File: config.mk
export PLATFORM = ihp-sg13g2
export DESIGN_NAME = axi4_lite_master_engine
export DESIGN_NICKNAME = d
export VERILOG_FILES = /design/src/rtl/axi4_lite_master_engine.sv
export SDC_FILE = /design/constraint.sdc
export NUM_CORES = 1
export LEC_CHECK = 0
export BUFFER_PORTS_ARGS = -buffer_cell sg13g2_buf_4
export CORE_AREA = 24 24 228 231
export CTS_CLUSTER_DIAMETER = 100
export DETAILED_ROUTE_END_ITERATION = 8
export DIE_AREA = 0 0 252 255
export PLACE_DENSITY_LB_ADDON = 0.08
export REMOVE_ABC_BUFFERS = 1
export SYNTH_ARGS = -nofsm -noshare
export SYNTH_HDL_FRONTEND = slang
export SYNTH_SLANG_ARGS = --single-unit
export TNS_END_PERCENT = 100
File: constraint.sdc
create_clock -name aclk -period 3.1 [get_ports aclk]
set_input_delay 0.465 -clock aclk [delete_from_list [all_inputs] [get_ports aclk]]
set_output_delay 0.465 -clock aclk [all_outputs]
set_load 0.005 [all_outputs]
File: src/rtl/axi4_lite_master_engine.sv
// Single-outstanding AXI4-Lite initiator: one local command becomes one AW/W/B or AR/R transaction.
// Optional wait-cycle watchdog is built when AXI4L_MASTER_TIMEOUT_EN is defined.
module axi4_lite_master_engine #(
  parameter logic [3:0]  AWCACHE_VAL    = 4'h2,
  parameter logic [3:0]  ARCACHE_VAL    = 4'h2,
  parameter logic [2:0]  PROT_VAL       = 3'b000,
  parameter int unsigned TIMEOUT_CYCLES = 1024
) (
  input  logic        aclk,
  input  logic        aresetn,
  input  logic        cmd_valid,
  output logic        cmd_ready,
  input  logic        cmd_write,
  input  logic [31:0] cmd_addr,
  input  logic [31:0] cmd_wdata,
  input  logic [3:0]  cmd_wstrb,
  output logic        rsp_valid,
  input  logic        rsp_ready,
  output logic        rsp_write,
  output logic [31:0] rsp_rdata,
  output logic [1:0]  rsp_resp,
  output logic [31:0] m_awaddr,
  output logic [3:0]  m_awcache,
  output logic [2:0]  m_awprot,
  output logic        m_awvalid,
  input  logic        m_awready,
  output logic [31:0] m_wdata,
  output logic [3:0]  m_wstrb,
  output logic        m_wvalid,
  input  logic        m_wready,
  input  logic [1:0]  m_bresp,
  input  logic        m_bvalid,
  output logic        m_bready,
  output logic [31:0] m_araddr,
  output logic [3:0]  m_arcache,
  output logic [2:0]  m_arprot,
  output logic        m_arvalid,
  input  logic        m_arready,
  input  logic [31:0] m_rdata,
  input  logic [1:0]  m_rresp,
  input  logic        m_rvalid,
  output logic        m_rready,
  output logic        timeout_err
);

  localparam logic [2:0] S_IDLE = 3'd0;
  localparam logic [2:0] S_WR   = 3'd1;
  localparam logic [2:0] S_WB   = 3'd2;
  localparam logic [2:0] S_RA   = 3'd3;
  localparam logic [2:0] S_RD   = 3'd4;
  localparam logic [2:0] S_RSP  = 3'd5;

  logic [2:0] state;
  logic       aw_done;
  logic       w_done;
  logic       aw_fire;
  logic       w_fire;

  assign aw_fire = m_awvalid & m_awready;
  assign w_fire  = m_wvalid & m_wready;

  assign m_awcache = AWCACHE_VAL;
  assign m_arcache = ARCACHE_VAL;
  assign m_awprot  = PROT_VAL;
  assign m_arprot  = PROT_VAL;

  // NOTE: all state uses non-blocking assignments so every register samples pre-edge values.
  always_ff @(posedge aclk) begin
    if (!aresetn) begin
      state     <= S_IDLE;
      aw_done   <= 1'b0;
      w_done    <= 1'b0;
      cmd_ready <= 1'b0;
      rsp_valid <= 1'b0;
      rsp_write <= 1'b0;
      rsp_rdata <= '0;
      rsp_resp  <= '0;
      m_awaddr  <= '0;
      m_awvalid <= 1'b0;
      m_wdata   <= '0;
      m_wstrb   <= '0;
      m_wvalid  <= 1'b0;
      m_bready  <= 1'b0;
      m_araddr  <= '0;
      m_arvalid <= 1'b0;
      m_rready  <= 1'b0;
    end else begin
      case (state)
        S_IDLE: begin
          cmd_ready <= 1'b1;
          if (cmd_valid && cmd_ready) begin
            cmd_ready <= 1'b0;
            if (cmd_write) begin
              m_awaddr  <= cmd_addr;
              m_wdata   <= cmd_wdata;
              m_wstrb   <= cmd_wstrb;
              m_awvalid <= 1'b1;
              m_wvalid  <= 1'b1;
              aw_done   <= 1'b0;
              w_done    <= 1'b0;
              state     <= S_WR;
            end else begin
              m_araddr  <= cmd_addr;
              m_arvalid <= 1'b1;
              state     <= S_RA;
            end
          end
        end

        // AW and W complete independently, in either order or together.
        S_WR: begin
          if (aw_fire) begin
            m_awvalid <= 1'b0;
            aw_done   <= 1'b1;
          end
          if (w_fire) begin
            m_wvalid <= 1'b0;
            w_done   <= 1'b1;
          end
          if ((aw_done || aw_fire) && (w_done || w_fire)) begin
            m_bready <= 1'b1;
            state    <= S_WB;
          end
        end

        S_WB: begin
          if (m_bvalid) begin
            rsp_resp  <= m_bresp;
            rsp_rdata <= '0;
            rsp_write <= 1'b1;
            rsp_valid <= 1'b1;
            m_bready  <= 1'b0;
            state     <= S_RSP;
          end
        end

        S_RA: begin
          if (m_arready) begin
            m_arvalid <= 1'b0;
            m_rready  <= 1'b1;
            state     <= S_RD;
          end
        end

        S_RD: begin
          if (m_rvalid) begin
            rsp_rdata <= m_rdata;
            rsp_resp  <= m_rresp;
            rsp_write <= 1'b0;
            rsp_valid <= 1'b1;
            m_rready  <= 1'b0;
            state     <= S_RSP;
          end
        end

        S_RSP: begin
          if (rsp_ready) begin
            rsp_valid <= 1'b0;
            cmd_ready <= 1'b1;
            state     <= S_IDLE;
          end
        end

        default: state <= S_IDLE;
      endcase
    end
  end

`ifdef AXI4L_MASTER_TIMEOUT_EN
  localparam logic [15:0] TIMEOUT_LIM = 16'(TIMEOUT_CYCLES);

  logic [15:0] wait_cnt;
  logic        waiting;

  assign waiting = (state == S_WR) || (state == S_WB) || (state == S_RA) || (state == S_RD);

  // Watchdog only flags; the transaction keeps running with unchanged AXI signalling.
  always_ff @(posedge aclk) begin
    if (!aresetn) begin
      wait_cnt    <= '0;
      timeout_err <= 1'b0;
    end else if (!waiting) begin
      wait_cnt <= '0;
    end else if (wait_cnt != TIMEOUT_LIM) begin
      wait_cnt <= wait_cnt + 16'd1;
      if (wait_cnt + 16'd1 == TIMEOUT_LIM) timeout_err <= 1'b1;
    end
  end
`else
  logic unused_timeout;
  assign unused_timeout = ^TIMEOUT_CYCLES;
  assign timeout_err    = 1'b0;
`endif

endmodule

======== Word-level counts from Yosys, hierarchy flattened ========
Cells that the tools add are included.
storage, ports and cells
  flip-flop bits (word level) ............. 147
  word-level logic and storage cells ...... 102
cells by class
  eq/ne operators ......................... 15
  mux-type cells .......................... 44
  bitwise logic cells ..................... 3
  reduce and logical (&&, ||, !) cells .... 23
operators by type and width
  cell                                                              number
  32-bit two-way mux                                                2
  32-bit case mux with 2 select lines                               1
  1-bit two-way mux                                                 20
  2-bit != test (second input constant)                             10
  3-bit two-way mux                                                 6
  1-bit case mux with 2 select lines                                9
  3-bit case mux with 6 select lines                                1
  4-bit AND reduction                                               4
  3-bit AND reduction                                               5
  2-bit nonzero test                                                6
  3-bit by 2-bit == test with 1-bit output (second input constant)  2
  3-bit == test (second input constant)                             2
  2-bit two-way mux                                                 3
  6-bit AND reduction                                               1
  2-bit case mux with 2 select lines                                1
  3-bit by 1-bit == test with 1-bit output (second input constant)  1
  3-bit zero test                                                   1
  1-bit case mux with 3 select lines                                1
  3-bit nonzero test                                                1
  1-bit AND                                                         2
  1-bit logical AND                                                 2
  1-bit logical OR                                                  2
  2-bit AND reduction                                               1
  1-bit inverter                                                    1

======== Longest topological paths before layout ========
Gate-level depths: netlist of the first run.
  word-level depth ........................ 5
  depth in mapped cells ................... 8
  mapped depth without buffers ............ 5

======== Least setup slack after synthesis of the first run ========
OpenSTA, ideal clock, no wires.
  path type ............................... input to register
  start ................................... input port cmd_valid
  end ..................................... register m_araddr[11]
  setup time .............................. 0.126 ns
  data arrival time ....................... 1.116 ns
  slack ................................... 1.858 ns
  stages on the path ...................... 7
  path buffers ............................ 2
  cells stage by stage .................... and2_1 -> and3_2 -> nor2b_2 -> buf_8 -> buf_8 -> nand2_1 -> a21oi_1
between the ends
  cells in the longest elaborated chain, start to end .. 2
ends and longest elaborated chain
  what                                  RTL line  text
  from (decl)                           11        input logic cmd_valid,
  1-bit logical AND                     91        if (cmd_valid && cmd_ready) begin
  3-bit AND reduction (no source line)  n/a
  to (signal assigned)                  103       m_araddr <= cmd_addr;
  to (decl)                             34        output logic [31:0] m_araddr,
Every way passes these cells.
A chain may end at the register's enable or synchronous reset.

======== Worst setup path in the final report of the first run ========
  start ................................... register state[1]
  end ..................................... register rsp_rdata[6]
between the ends
  cells in the longest elaborated chain, start to end .. 3
  elaborated cells on any way between the ends .. 7
ends and longest elaborated chain
  what                                                                              RTL line  text
  from (decl)                                                                       53        logic [2:0] state;
  from (signal assigned)                                                            70        state <= S_IDLE;
  from (signal assigned)                                                            101       state <= S_WR;
  from (signal assigned)                                                            105       state <= S_RA;
  3-bit == test / 3-bit by 2-bit == test with 1-bit output (equally long branches)  88        case (state)
  2-bit != test (no source line) / 2-bit nonzero test (equally long branches)       n/a
  3-bit AND reduction (no source line)                                              n/a
  to (signal assigned)                                                              147       rsp_rdata <= m_rdata;
  to (decl)                                                                         20        output logic [31:0] rsp_rdata,
Parallel ways exist; a longest one is shown, timed or not.

==> results of run 1 <==
power by group through the flow:
stage / sequential, mW / clock (mW) / combinational (mW)
floorplan: 2.83 / 0 / 0.319
global placement: 2.84 / 0 / 0.709
detailed placement: 2.84 / 0 / 0.703
CTS: 2.82 / 2.28 / 0.705
global route: 2.83 / 2.38 / 0.778
finish: 2.82 / 2.23 / 0.692
path summary, 6_finish.rpt:
check	startpoint	to	slack, ns	cells after the start
max	state[1]	rsp_rdata[6]	1.34	8
min	cmd_wdata[4]	m_wdata[4]	0.26	3
max reg2reg	state[1]	rsp_rdata[6]	1.34	8
min reg2reg	rsp_valid	rsp_valid	0.29	2
cell type report:
cell class | count | area, um^2
tie | 162 | 1180
timing repair buffer | 328 | 4230
multi-input combinational | 476 | 4010
clock inverter | 13 | 70.8
sequential | 147 | 7200
fill | 2573 | 23400
clock buffer | 49 | 1500
inverter | 6 | 39.9
logic make-up (layout without fill, tap and decap cells):
group | Yosys count | count (layout) | share of synthesized area (%)
buffers and inverters | 77 | 396 | 8.38
muxes | 3 | 3 | 0.444
other | 2 | 162 | 0.118
DFF | 147 | 147 | 58.8
and+or+nand+nor | 317 | 317 | 20.5
AOI/OAI and AO/OA | 156 | 156 | 11.8
state kept, by name, summed over array words and instances, names as in the netlist:
register and cells:
m_arvalid 1, rsp_rdata 32, rsp_valid 1, cmd_ready 1, rsp_resp 2, m_wvalid 1, m_awaddr 32, m_araddr 32
rsp_write 1, m_rready 1, m_bready 1, m_wstrb 4, aw_done 1, m_awvalid 1, m_wdata 32, state 3
w_done 1
worst register-to-register path: cells and delay by family, from the launching register on:
family	cells	stage delay (ns)
buffers and inverters	4	0.81
and+or+nand+nor	3	0.49
DFF	1	0.24
AOI/OAI and AO/OA	1	0.09
layout by cell type, fill, tap and decap left out, drive strengths merged, types with 5 or more instances in the layout:
cell type / n
and2: 7
nor2: 20
o21ai: 6
tielo: 13
nand2: 208
nand2b: 34
nand3: 35
dfrbpq: 147
a21oi: 145
tiehi: 149
nor3: 5
inv: 19
buf: 377
metal layers:
| layer | vias up | track usage, % | part of all wire [%] |
|---|---|---|---|
| Metal1 | 3201 | - | - |
| Metal5 | - | 0 | 0 |
| Metal4 | 0 | 0 | 0.70 |
| Metal2 | 2608 | 16.7 | 55 |
| Metal3 | 36 | 11.0 | 44 |
==> qor.csv, run 1 <==
metric;value;unit
Die Height;255;um
max-cap viol count;0;
initial antenna violation count;0;
most frequent cells after synthesis;nand2_1 (198), dfrbpq_1 (147), a21oi_1 (143), nand3_1 (35), nand2b_1 (34);
Worst Hold Class;in -> reg;
dpl cells;1119;
Metal4 WL;228;um
crit-path max cell delay;0.24;ns
Metal2 wire length;17900;um
gr usage total;6.77;%
Area Overhead vs Synth;48.8;%
Slew Viols, Final;0;
hold_buf cts;0;
# port buffers;255;
total wire length;32600;um
top_reg_cell synth;dfrbpq_1;
min Tclk post-route;1.76;ns
WHS;0.265;ns
std cell rows;54;
Ys Warns;1;
Max Fanout on Critical Path;8;
final core occ;43.8;%
clock root buffer;buf_8;
WP buf/inv;4;
clk slew on worst S/H paths;0.03;ns
FF+latch count, synth;147;
RSZ-0062 raised after global routing;false;
VDD IR max;0.00502;V
gpl congestion;0.557;
Final period util;56.8;%
postcts setup bufs;0;
synth unique cells;33;
Psw;1.10;mW
Die Span X;252;um
top post-synthesis cells by area;dfrbpq_1 (59%), nand2_1 (12%), a21oi_1 (11%);
Final Setup Violations;0;
CTS max path bufs;3;
Cell Area, Placed;16700;um^2
core area;41600;um^2
clock tree sinks;147;
drt wl/cell;27.6;um
number of global-route vias before repair;6355;
Reg power frac;49.1;%
vias per cell;4.95;
first-pass GRT wire length;48400;um
design area;18200;um^2
Seq/Total Area, Yosys;58.8;%
tap cell count;0;
Clock Power Share;38.9;%
share of cells above drive strength 1;27.3;%
switch share;19.2;%
largest net degree at the start of global routing;17;
Starting DRT DRC Count;232;
TNS Setup;0;ns
Mapped Avg Cell Area;17.5;um^2
Clock Latency Late Sink;0.37;ns
I/O Pins;271;
status;finished, violations left;
H-tree depth;5;
Least-Margin Pin Slew;0.344;ns
area leader, netlist;dfrbpq_1;
Cell Int Power;4.64;mW
post-cts resize count;0;
drc violations;0;
post-route clock skew;0.00468;ns
most used cell, CP;buf_1;
max-fanout violation count;1;
Initial Utilization;29.4;%
critical path startpoint category;flop;
worst endpoint data arrival time;2.00;ns
max_slew headroom;86.3;%
setup slack at placement;1.24;ns
top cell type's share of synthesized area;58.8;%
CP cell instances;buf_1 -> or2_2 -> nor2_1 -> buf_1 -> buf_1 -> buf_1 -> nand3_1 -> a21oi_1;
Die ar.;64300;um^2
Post-Layout Cell Count;1181;
Mapped Cells;702;
Overall Power;5.74;mW
critical setup path kind;reg -> reg;
Top delay family on crit path;buffers and inverters;
drt pass-1 iters;4;
Final Hold Fails;0;
Worst path slowest cell;dfrbpq_1;
total CTS buffers;49;
power per cell area;315;nW/um^2
Metal3 wire len;14500;um
Leak;1580;nW
top-count cell post-synth;nand2_1;
half-perimeter wire length after placement;26800;um
failing checks;max-fanout violations;
crit end category;flop;
Logic pwr share;12.0;%
vias after detailed routing;5845;
CP required;3.34;ns
CTS tree;done;
fin nets;1284;
Synth Cell Area;12300;um^2
final worst slack;1.34;ns
fmax;0.568;GHz
post-route ant nets;0;
ANT cells;0;
global route total overflow;0;
(Power assumes the default switching activity.)
==> run 2: changes to the inputs <==
- clock period: 3.1 -> 1.7 ns (I/O delays scaled with it)
==> run 2 against run 1 <==
  * The run still ends with max-fanout violations unresolved
  * First-iteration DRC count decreased by 13%
  * Via count rose by 2.5%
  * Sequential power up 82%
  * Clock skew is 0.017 ns higher
  * Maximum frequency up 30%
  * Die area unchanged
  * Hold slack got worse by 0.21 ns
  * Worst setup slack worse by 0.99 ns
  * Clock power increased by 83%
  * Critical endpoint is now state[0]
  * Wire length increased by 1.8%
  * Final area grew 5.3%
==> qor.csv, run 2 (same netlist as run 1, synthesis figures left out) <==
metric;value;unit;change
path depth of the worst reg2reg path;6;;was 8
clock tree sinks;147;;unchanged
Metal4 WL;415;um;was 228 um
Final period util;79.5;%;was 56.8%
final core occ;46.1;%;was 43.8%
global route total overflow;0;;unchanged
drc violations;0;;unchanged
fillers;2517;;was 2573
Reg-to-Reg Start;state[0];;was state[1]
gr usage total;6.77;%;about the same
vias per cell;4.84;;was 4.95
fin nets;1342;;was 1284
CP endpoint;state[0];;was rsp_rdata[6]
clk slew on worst S/H paths;0.03;ns;about the same
fmax;0.740;GHz;was 0.568 GHz
drt wl/cell;26.8;um;was 27.6 um
RSZ-0062 raised after global routing;false;;unchanged
drt pass-1 iters;4;;unchanged
Die Height;255;um;unchanged
worst endpoint data arrival time;1.60;ns;was 2.00 ns
Final Hold Fails;0;;unchanged
crit end category;flop;;unchanged
Starting DRT DRC Count;202;;was 232
Leak;1540;nW;was 1580 nW
Worst Hold Class;in -> reg;;unchanged
Max Fanout on Critical Path;8;;unchanged
Least-Margin Pin Slew;0.334;ns;was 0.344 ns
Top delay family on crit path;compound AO/OA/AOI/OAI gates;;was buffers and inverters
TNS Setup;0;ns;unchanged
failing checks;max-fanout violations;;unchanged
total CTS buffers;49;;unchanged
most frequent cells in the layout;buf_4 (258), nand2_1 (198), tiehi (149);;was buf_4 (255), nand2_1 (198), tiehi (149)
share of cells above drive strength 1;27.8;%;was 27.3%
Worst path depth;6;;was 8
power per cell area;551;nW/um^2;was 315 nW/um^2
status;finished, violations left;;unchanged
vias after detailed routing;5994;;was 5845
CP required;1.95;ns;was 3.34 ns
std cell rows;54;;unchanged
max_slew headroom;86.7;%;was 86.3%
H-tree depth;5;;unchanged
Metal3 wire len;14700;um;was 14500 um
ANT cells;0;;unchanged
Slew Viols, Final;0;;unchanged
half-perimeter wire length after placement;27000;um;was 26800 um
VDD IR max;0.0142;V;was 0.00502 V
max-fanout violation count;1;;unchanged
minimum setup slack among reg-to-reg paths;0.35;ns;was 1.34 ns
post-route clock skew;0.0220;ns;was 0.00468 ns
first-pass GRT wire length;48500;um;was 48400 um
min Tclk post-route;1.35;ns;was 1.76 ns
Die Span X;252;um;unchanged
Die ar.;64300;um^2;unchanged
post-cts resize count;0;;unchanged
Final Setup Violations;0;;unchanged
critical path startpoint category;flop;;unchanged
Worst path slowest cell;a221oi_1;;was dfrbpq_1
CP cell instances;buf_1 -> a21oi_1 -> and2_1 -> a221oi_1 -> mux2_1 -> a21oi_2;;was buf_1 -> or2_2 -> nor2_1 -> buf_1 -> buf_1 -> buf_1 -> nand3_1 -> a21oi_1
core area;41600;um^2;unchanged
design area;19200;um^2;was 18200 um^2
CTS tree;done;;unchanged
gpl congestion;0.556;;was 0.557
I/O Pins;271;;unchanged
max-cap viol count;0;;unchanged
clock root buffer;buf_8;;unchanged
largest net degree at the start of global routing;17;;unchanged
tap cell count;0;;unchanged
Clock Latency Late Sink;0.38;ns;was 0.37 ns
WP buf/inv;1;;was 4
critical setup path kind;reg -> reg;;unchanged
crit-path max cell delay;0.30;ns;was 0.24 ns
CTS max path bufs;3;;unchanged
Initial Utilization;29.4;%;unchanged
post-route ant nets;0;;unchanged
Metal2 wire length;18000;um;was 17900 um
initial antenna violation count;0;;unchanged
number of global-route vias before repair;6461;;was 6355
Crit. Startpoint;state[0];;was state[1]
total wire length;33200;um;was 32600 um
Area Overhead vs Synth;56.7;%;was 48.8%
commonest non-fill, non-tap cell in the layout;buf_4;;unchanged
# port buffers;255;;unchanged
Cell Area, Placed;16800;um^2;was 16700 um^2
reg2reg end;state[0];;was rsp_rdata[6]
==> run 2: what timing repair did <==
action                    CTS  global route
hold endpoints to repair    0            53
setup buffers               0             0
hold buffers                0            48
==> run 2: cell type report <==
| type | instances | area, um^2 | area share (%) |
|---|---|---|---|
| inverters | 6 | 39.9 | 0.208 |
| repair buffers | 386 | 5200 | 27.1 |
| flip-flops and latches | 147 | 7200 | 37.5 |
| clock inverters | 13 | 70.8 | 0.368 |
| multi-input cells | 476 | 4010 | 20.9 |
| clock buffers | 49 | 1500 | 7.83 |
| tie cells | 162 | 1180 | 6.12 |
==> run 2: worst min path at each step <==
stage	startpoint	to	slack, ns	cells past startpoint
5_1_grt	m_rdata[11]	rsp_rdata[11]	0.002	3
4_1_cts	cmd_wdata[18]	m_wdata[18]	0.02	3
6_report	m_rdata[19]	rsp_rdata[19]	0.05	3
3_3_place_gp	rsp_valid	rsp_valid	0.28	2
2_1_floorplan	rsp_valid	rsp_valid	0.27	2
3_5_place_dp	rsp_rdata[9]	rsp_rdata[9]	0.29	2
==> run 2: routing by layer <==
layer	GRT usage, %	share of wire (%)	vias to the layer above
Metal1	-	-	3311
Metal2	16.6	54	2657
Metal3	11.0	44	26
Metal4	0	1.3	0
Metal5	0	0	-
==> run 2: where the power goes <==
part / total, mW / internal, mW / switching, mW
combinational: 1.39 / 0.716 / 0.669
clock: 4.07 / 2.81 / 1.26
sequential: 5.13 / 5.03 / 0.103
==> run 2: worst register-to-register path, stage delays in order (launching register included) <==
cell and delay [ns]:
dfrbpq_1 0.23, buf_1 0.19, a21oi_1 0.10, and2_1 0.10
a221oi_1 0.30, mux2_1 0.25, a21oi_2 0.06
==> run 2: through the flow <==
stage | instances | hold WS (ns) | setup slack (ns) | total power, mW
CTS | 1191 | 0.0209 | 0.314 | 10.6
detailed placement | 1129 | 0.288 | 0.262 | 6.51
global placement | 1129 | 0.279 | 0.292 | 6.51
floorplan | 791 | 0.272 | -0.134 | 5.75
finish | 1239 | 0.0516 | 0.348 | 10.6
global route | 1239 | 0.00229 | 0.200 | 11.1
==> run 3: changes to the inputs <==
- clock period: 1.7 -> 1.1 ns (I/O delays scaled with it)
==> run 3 against run 2 <==
  * Final area grew 17%
  * Hold slack better by 0.0045 ns
  * Worst setup slack worse by 0.34 ns
  * The run still ends with max-fanout violations unresolved
  * Critical endpoint is now m_araddr[29]
  * Largest power group unchanged
  * Global-route usage increased by 0.46 points
  * Wire length grew 7.5%
  * Core utilization rose by 8.0 points
  * Critical path type unchanged
  * Combinational power grew 150%
  * Sequential share of layout area decreased by 5.5 points
  * Via count up 6.7%
  * Non-clock buffer count is 91 higher
==> qor.csv, run 3 (same netlist as run 1, synthesis figures left out) <==
metric;value;unit;change
Metal4 WL;206;um;was 415 um
Psw;3.51;mW;was 2.03 mW
initial antenna violation count;0;;unchanged
Reg power frac;44.8;%;was 48.5%
min Tclk post-route;1.09;ns;was 1.35 ns
WHS;0.0562;ns;was 0.0516 ns
std cell rows;54;;unchanged
gpl congestion;0.552;;was 0.556
CTS tree;done;;unchanged
post-route clock skew;0.00505;ns;was 0.0220 ns
global route total overflow;0;;unchanged
I/O Pins;271;;unchanged
total wire length;35600;um;was 33200 um
drt pass-1 iters;4;;unchanged
largest net degree at the start of global routing;17;;unchanged
fmax;0.917;GHz;was 0.740 GHz
max-cap viol count;0;;unchanged
first-pass GRT wire length;52400;um;was 48500 um
Worst Hold Class;in -> reg;;unchanged
number of global-route vias before repair;7087;;was 6461
worst endpoint data arrival time;1.34;ns;was 1.60 ns
final worst slack;0.00955;ns;was 0.348 ns
register area;7210;um^2;was 7200 um^2
Cell Int Power;14.2;mW;was 8.56 mW
fillers;2324;;was 2517
ANT cells;0;;unchanged
Die Height;255;um;unchanged
power per cell area;786;nW/um^2;was 551 nW/um^2
switch share;19.8;%;was 19.2%
Crit. Startpoint;state[0];;unchanged
Initial Utilization;29.4;%;unchanged
vias per cell;4.81;;was 4.84
commonest non-fill, non-tap cell in the layout;buf_4;;unchanged
setup slack at placement;-0.148;ns;was 0.262 ns
Die Span X;252;um;unchanged
Area Overhead vs Synth;83.9;%;was 56.7%
Clock Latency Late Sink;0.37;ns;was 0.38 ns
total CTS buffers;49;;unchanged
Die ar.;64300;um^2;unchanged
Max Fanout on Critical Path;8;;unchanged
Starting DRT DRC Count;181;;was 202
Leak;1410;nW;was 1540 nW
Reg-to-Reg Start;state[0];;unchanged
critical path startpoint category;flop;;unchanged
tap cell count;0;;unchanged
Post-Layout Cell Count;1330;;was 1239
multi-input logic area;4770;um^2;was 4010 um^2
Clock Power Share;35.7;%;was 38.5%
dpl cells;1149;;was 1129
clock tree sinks;147;;unchanged
critical setup path kind;reg -> reg;;unchanged
share of cells above drive strength 1;44.1;%;was 27.8%
Top Metal Used;Metal4;;unchanged
status;finished, violations left;;unchanged
Final Hold Fails;0;;unchanged
HP Start;m_wready;;was m_rdata[19]
drc violations;0;;unchanged
drt wl/cell;26.8;um;about the same
clock root buffer;buf_8;;unchanged
Slew Viols, Final;0;;unchanged
max-fanout violation count;1;;unchanged
CTS max path bufs;3;;unchanged
core area;41600;um^2;unchanged
# port buffers;255;;unchanged
vias after detailed routing;6394;;was 5994
Metal2 wire length;19900;um;was 18000 um
minimum setup slack among reg-to-reg paths;0.01;ns;was 0.35 ns
half-perimeter wire length after placement;27300;um;was 27000 um
Logic pwr share;19.4;%;was 13.1%
Metal3 wire len;15500;um;was 14700 um
post-route ant nets;0;;unchanged
max_slew headroom;89.8;%;was 86.7%
VDD IR max;0.0218;V;was 0.0142 V
H-tree depth;5;;unchanged
RSZ-0062 raised after global routing;true;;was false
crit end category;flop;;unchanged
Final period util;99.1;%;was 79.5%
Least-Margin Pin Slew;0.255;ns;was 0.334 ns
clk slew on worst S/H paths;0.03;ns;about the same
gr usage total;7.23;%;was 6.77%
CP required;1.35;ns;was 1.95 ns
failing checks;max-fanout violations;;unchanged
fin nets;1433;;was 1342
Final Setup Violations;0;;unchanged
most frequent cells in the layout;buf_4 (257), tiehi (149), dfrbpq_1 (144);;was buf_4 (258), nand2_1 (198), tiehi (149)
==> run 3: changes by cell type in the layout (fill, tap and decap cells not counted), moves of 34 or more <==
| cell | previous run | this run |
|---|---|---|
| nand2_1 | 198 | 81 |
| nand2_2 | 10 | 127 |
| a21oi_1 | 143 | 85 |
| a21oi_2 | 2 | 60 |
| dlygate4sd3_1 | 48 | 101 |
| buf_8 | 37 | 71 |
==> run 3: layer usage <==
metal	track usage, %	up-vias
Metal1	-	3506
Metal2	18.0	2855
Metal3	11.6	33
Metal4	0	0
Metal5	0	-
==> run 3: metrics by stage <==
step	setup TNS, ns	total power, mW	cell area [um^2]	utilization [%]
finish	0	17.7	22500	54.1
floorplan	-90.88	8.88	12400	-
CTS	-0.599	17.5	21700	52.2
global route	-5.47	18.4	22500	54.1
detailed placement	-8.63	10.4	17400	41.8
global placement	-5.70	10.4	17400	41.8
==> run 3: power by group through the flow <==
| stage | sequential [mW] | combinational [mW] | clock, mW |
|---|---|---|---|
| floorplan | 7.98 | 0.899 | 0 |
| global placement | 7.98 | 2.47 | 0 |
| detailed placement | 7.98 | 2.46 | 0 |
| CTS | 7.93 | 3.14 | 6.46 |
| global route | 7.97 | 3.73 | 6.74 |
| finish | 7.94 | 3.44 | 6.32 |
==> run 3: worst paths after layout <==
check | endpoint | cells past startpoint
setup / recovery | m_araddr[29] | 8
hold / removal | w_done | 4
setup reg to reg | m_araddr[29] | 8
hold reg to reg | rsp_valid | 2
==> run 3: critical path, stage by stage (launching register included) <==
cell and delay (ns):
dfrbpq_2 0.20, nor2_2 0.07, and3_2 0.17, nor2b_2 0.14
buf_8 0.12, buf_16 0.09, buf_16 0.07, nand2b_1 0.06
a21oi_1 0.05
==> run 3: layout make-up <==
class,count,area share (%)
Inverter,6,0.177
Clock buffer,49,6.67
Multi-Input combinational cell,476,21.1
Timing Repair Buffer,477,34.5
Tie cell,162,5.22
Sequential cell,147,32.0
Clock inverter,13,0.314
==> run 3: what timing repair did <==
item	CTS	global route
setup endpoints to repair	101	140
gates resized for setup	147	119
hold buffers	101	0
hold endpoints to repair	135	0
pin swaps	53	103
setup buffers	13	6
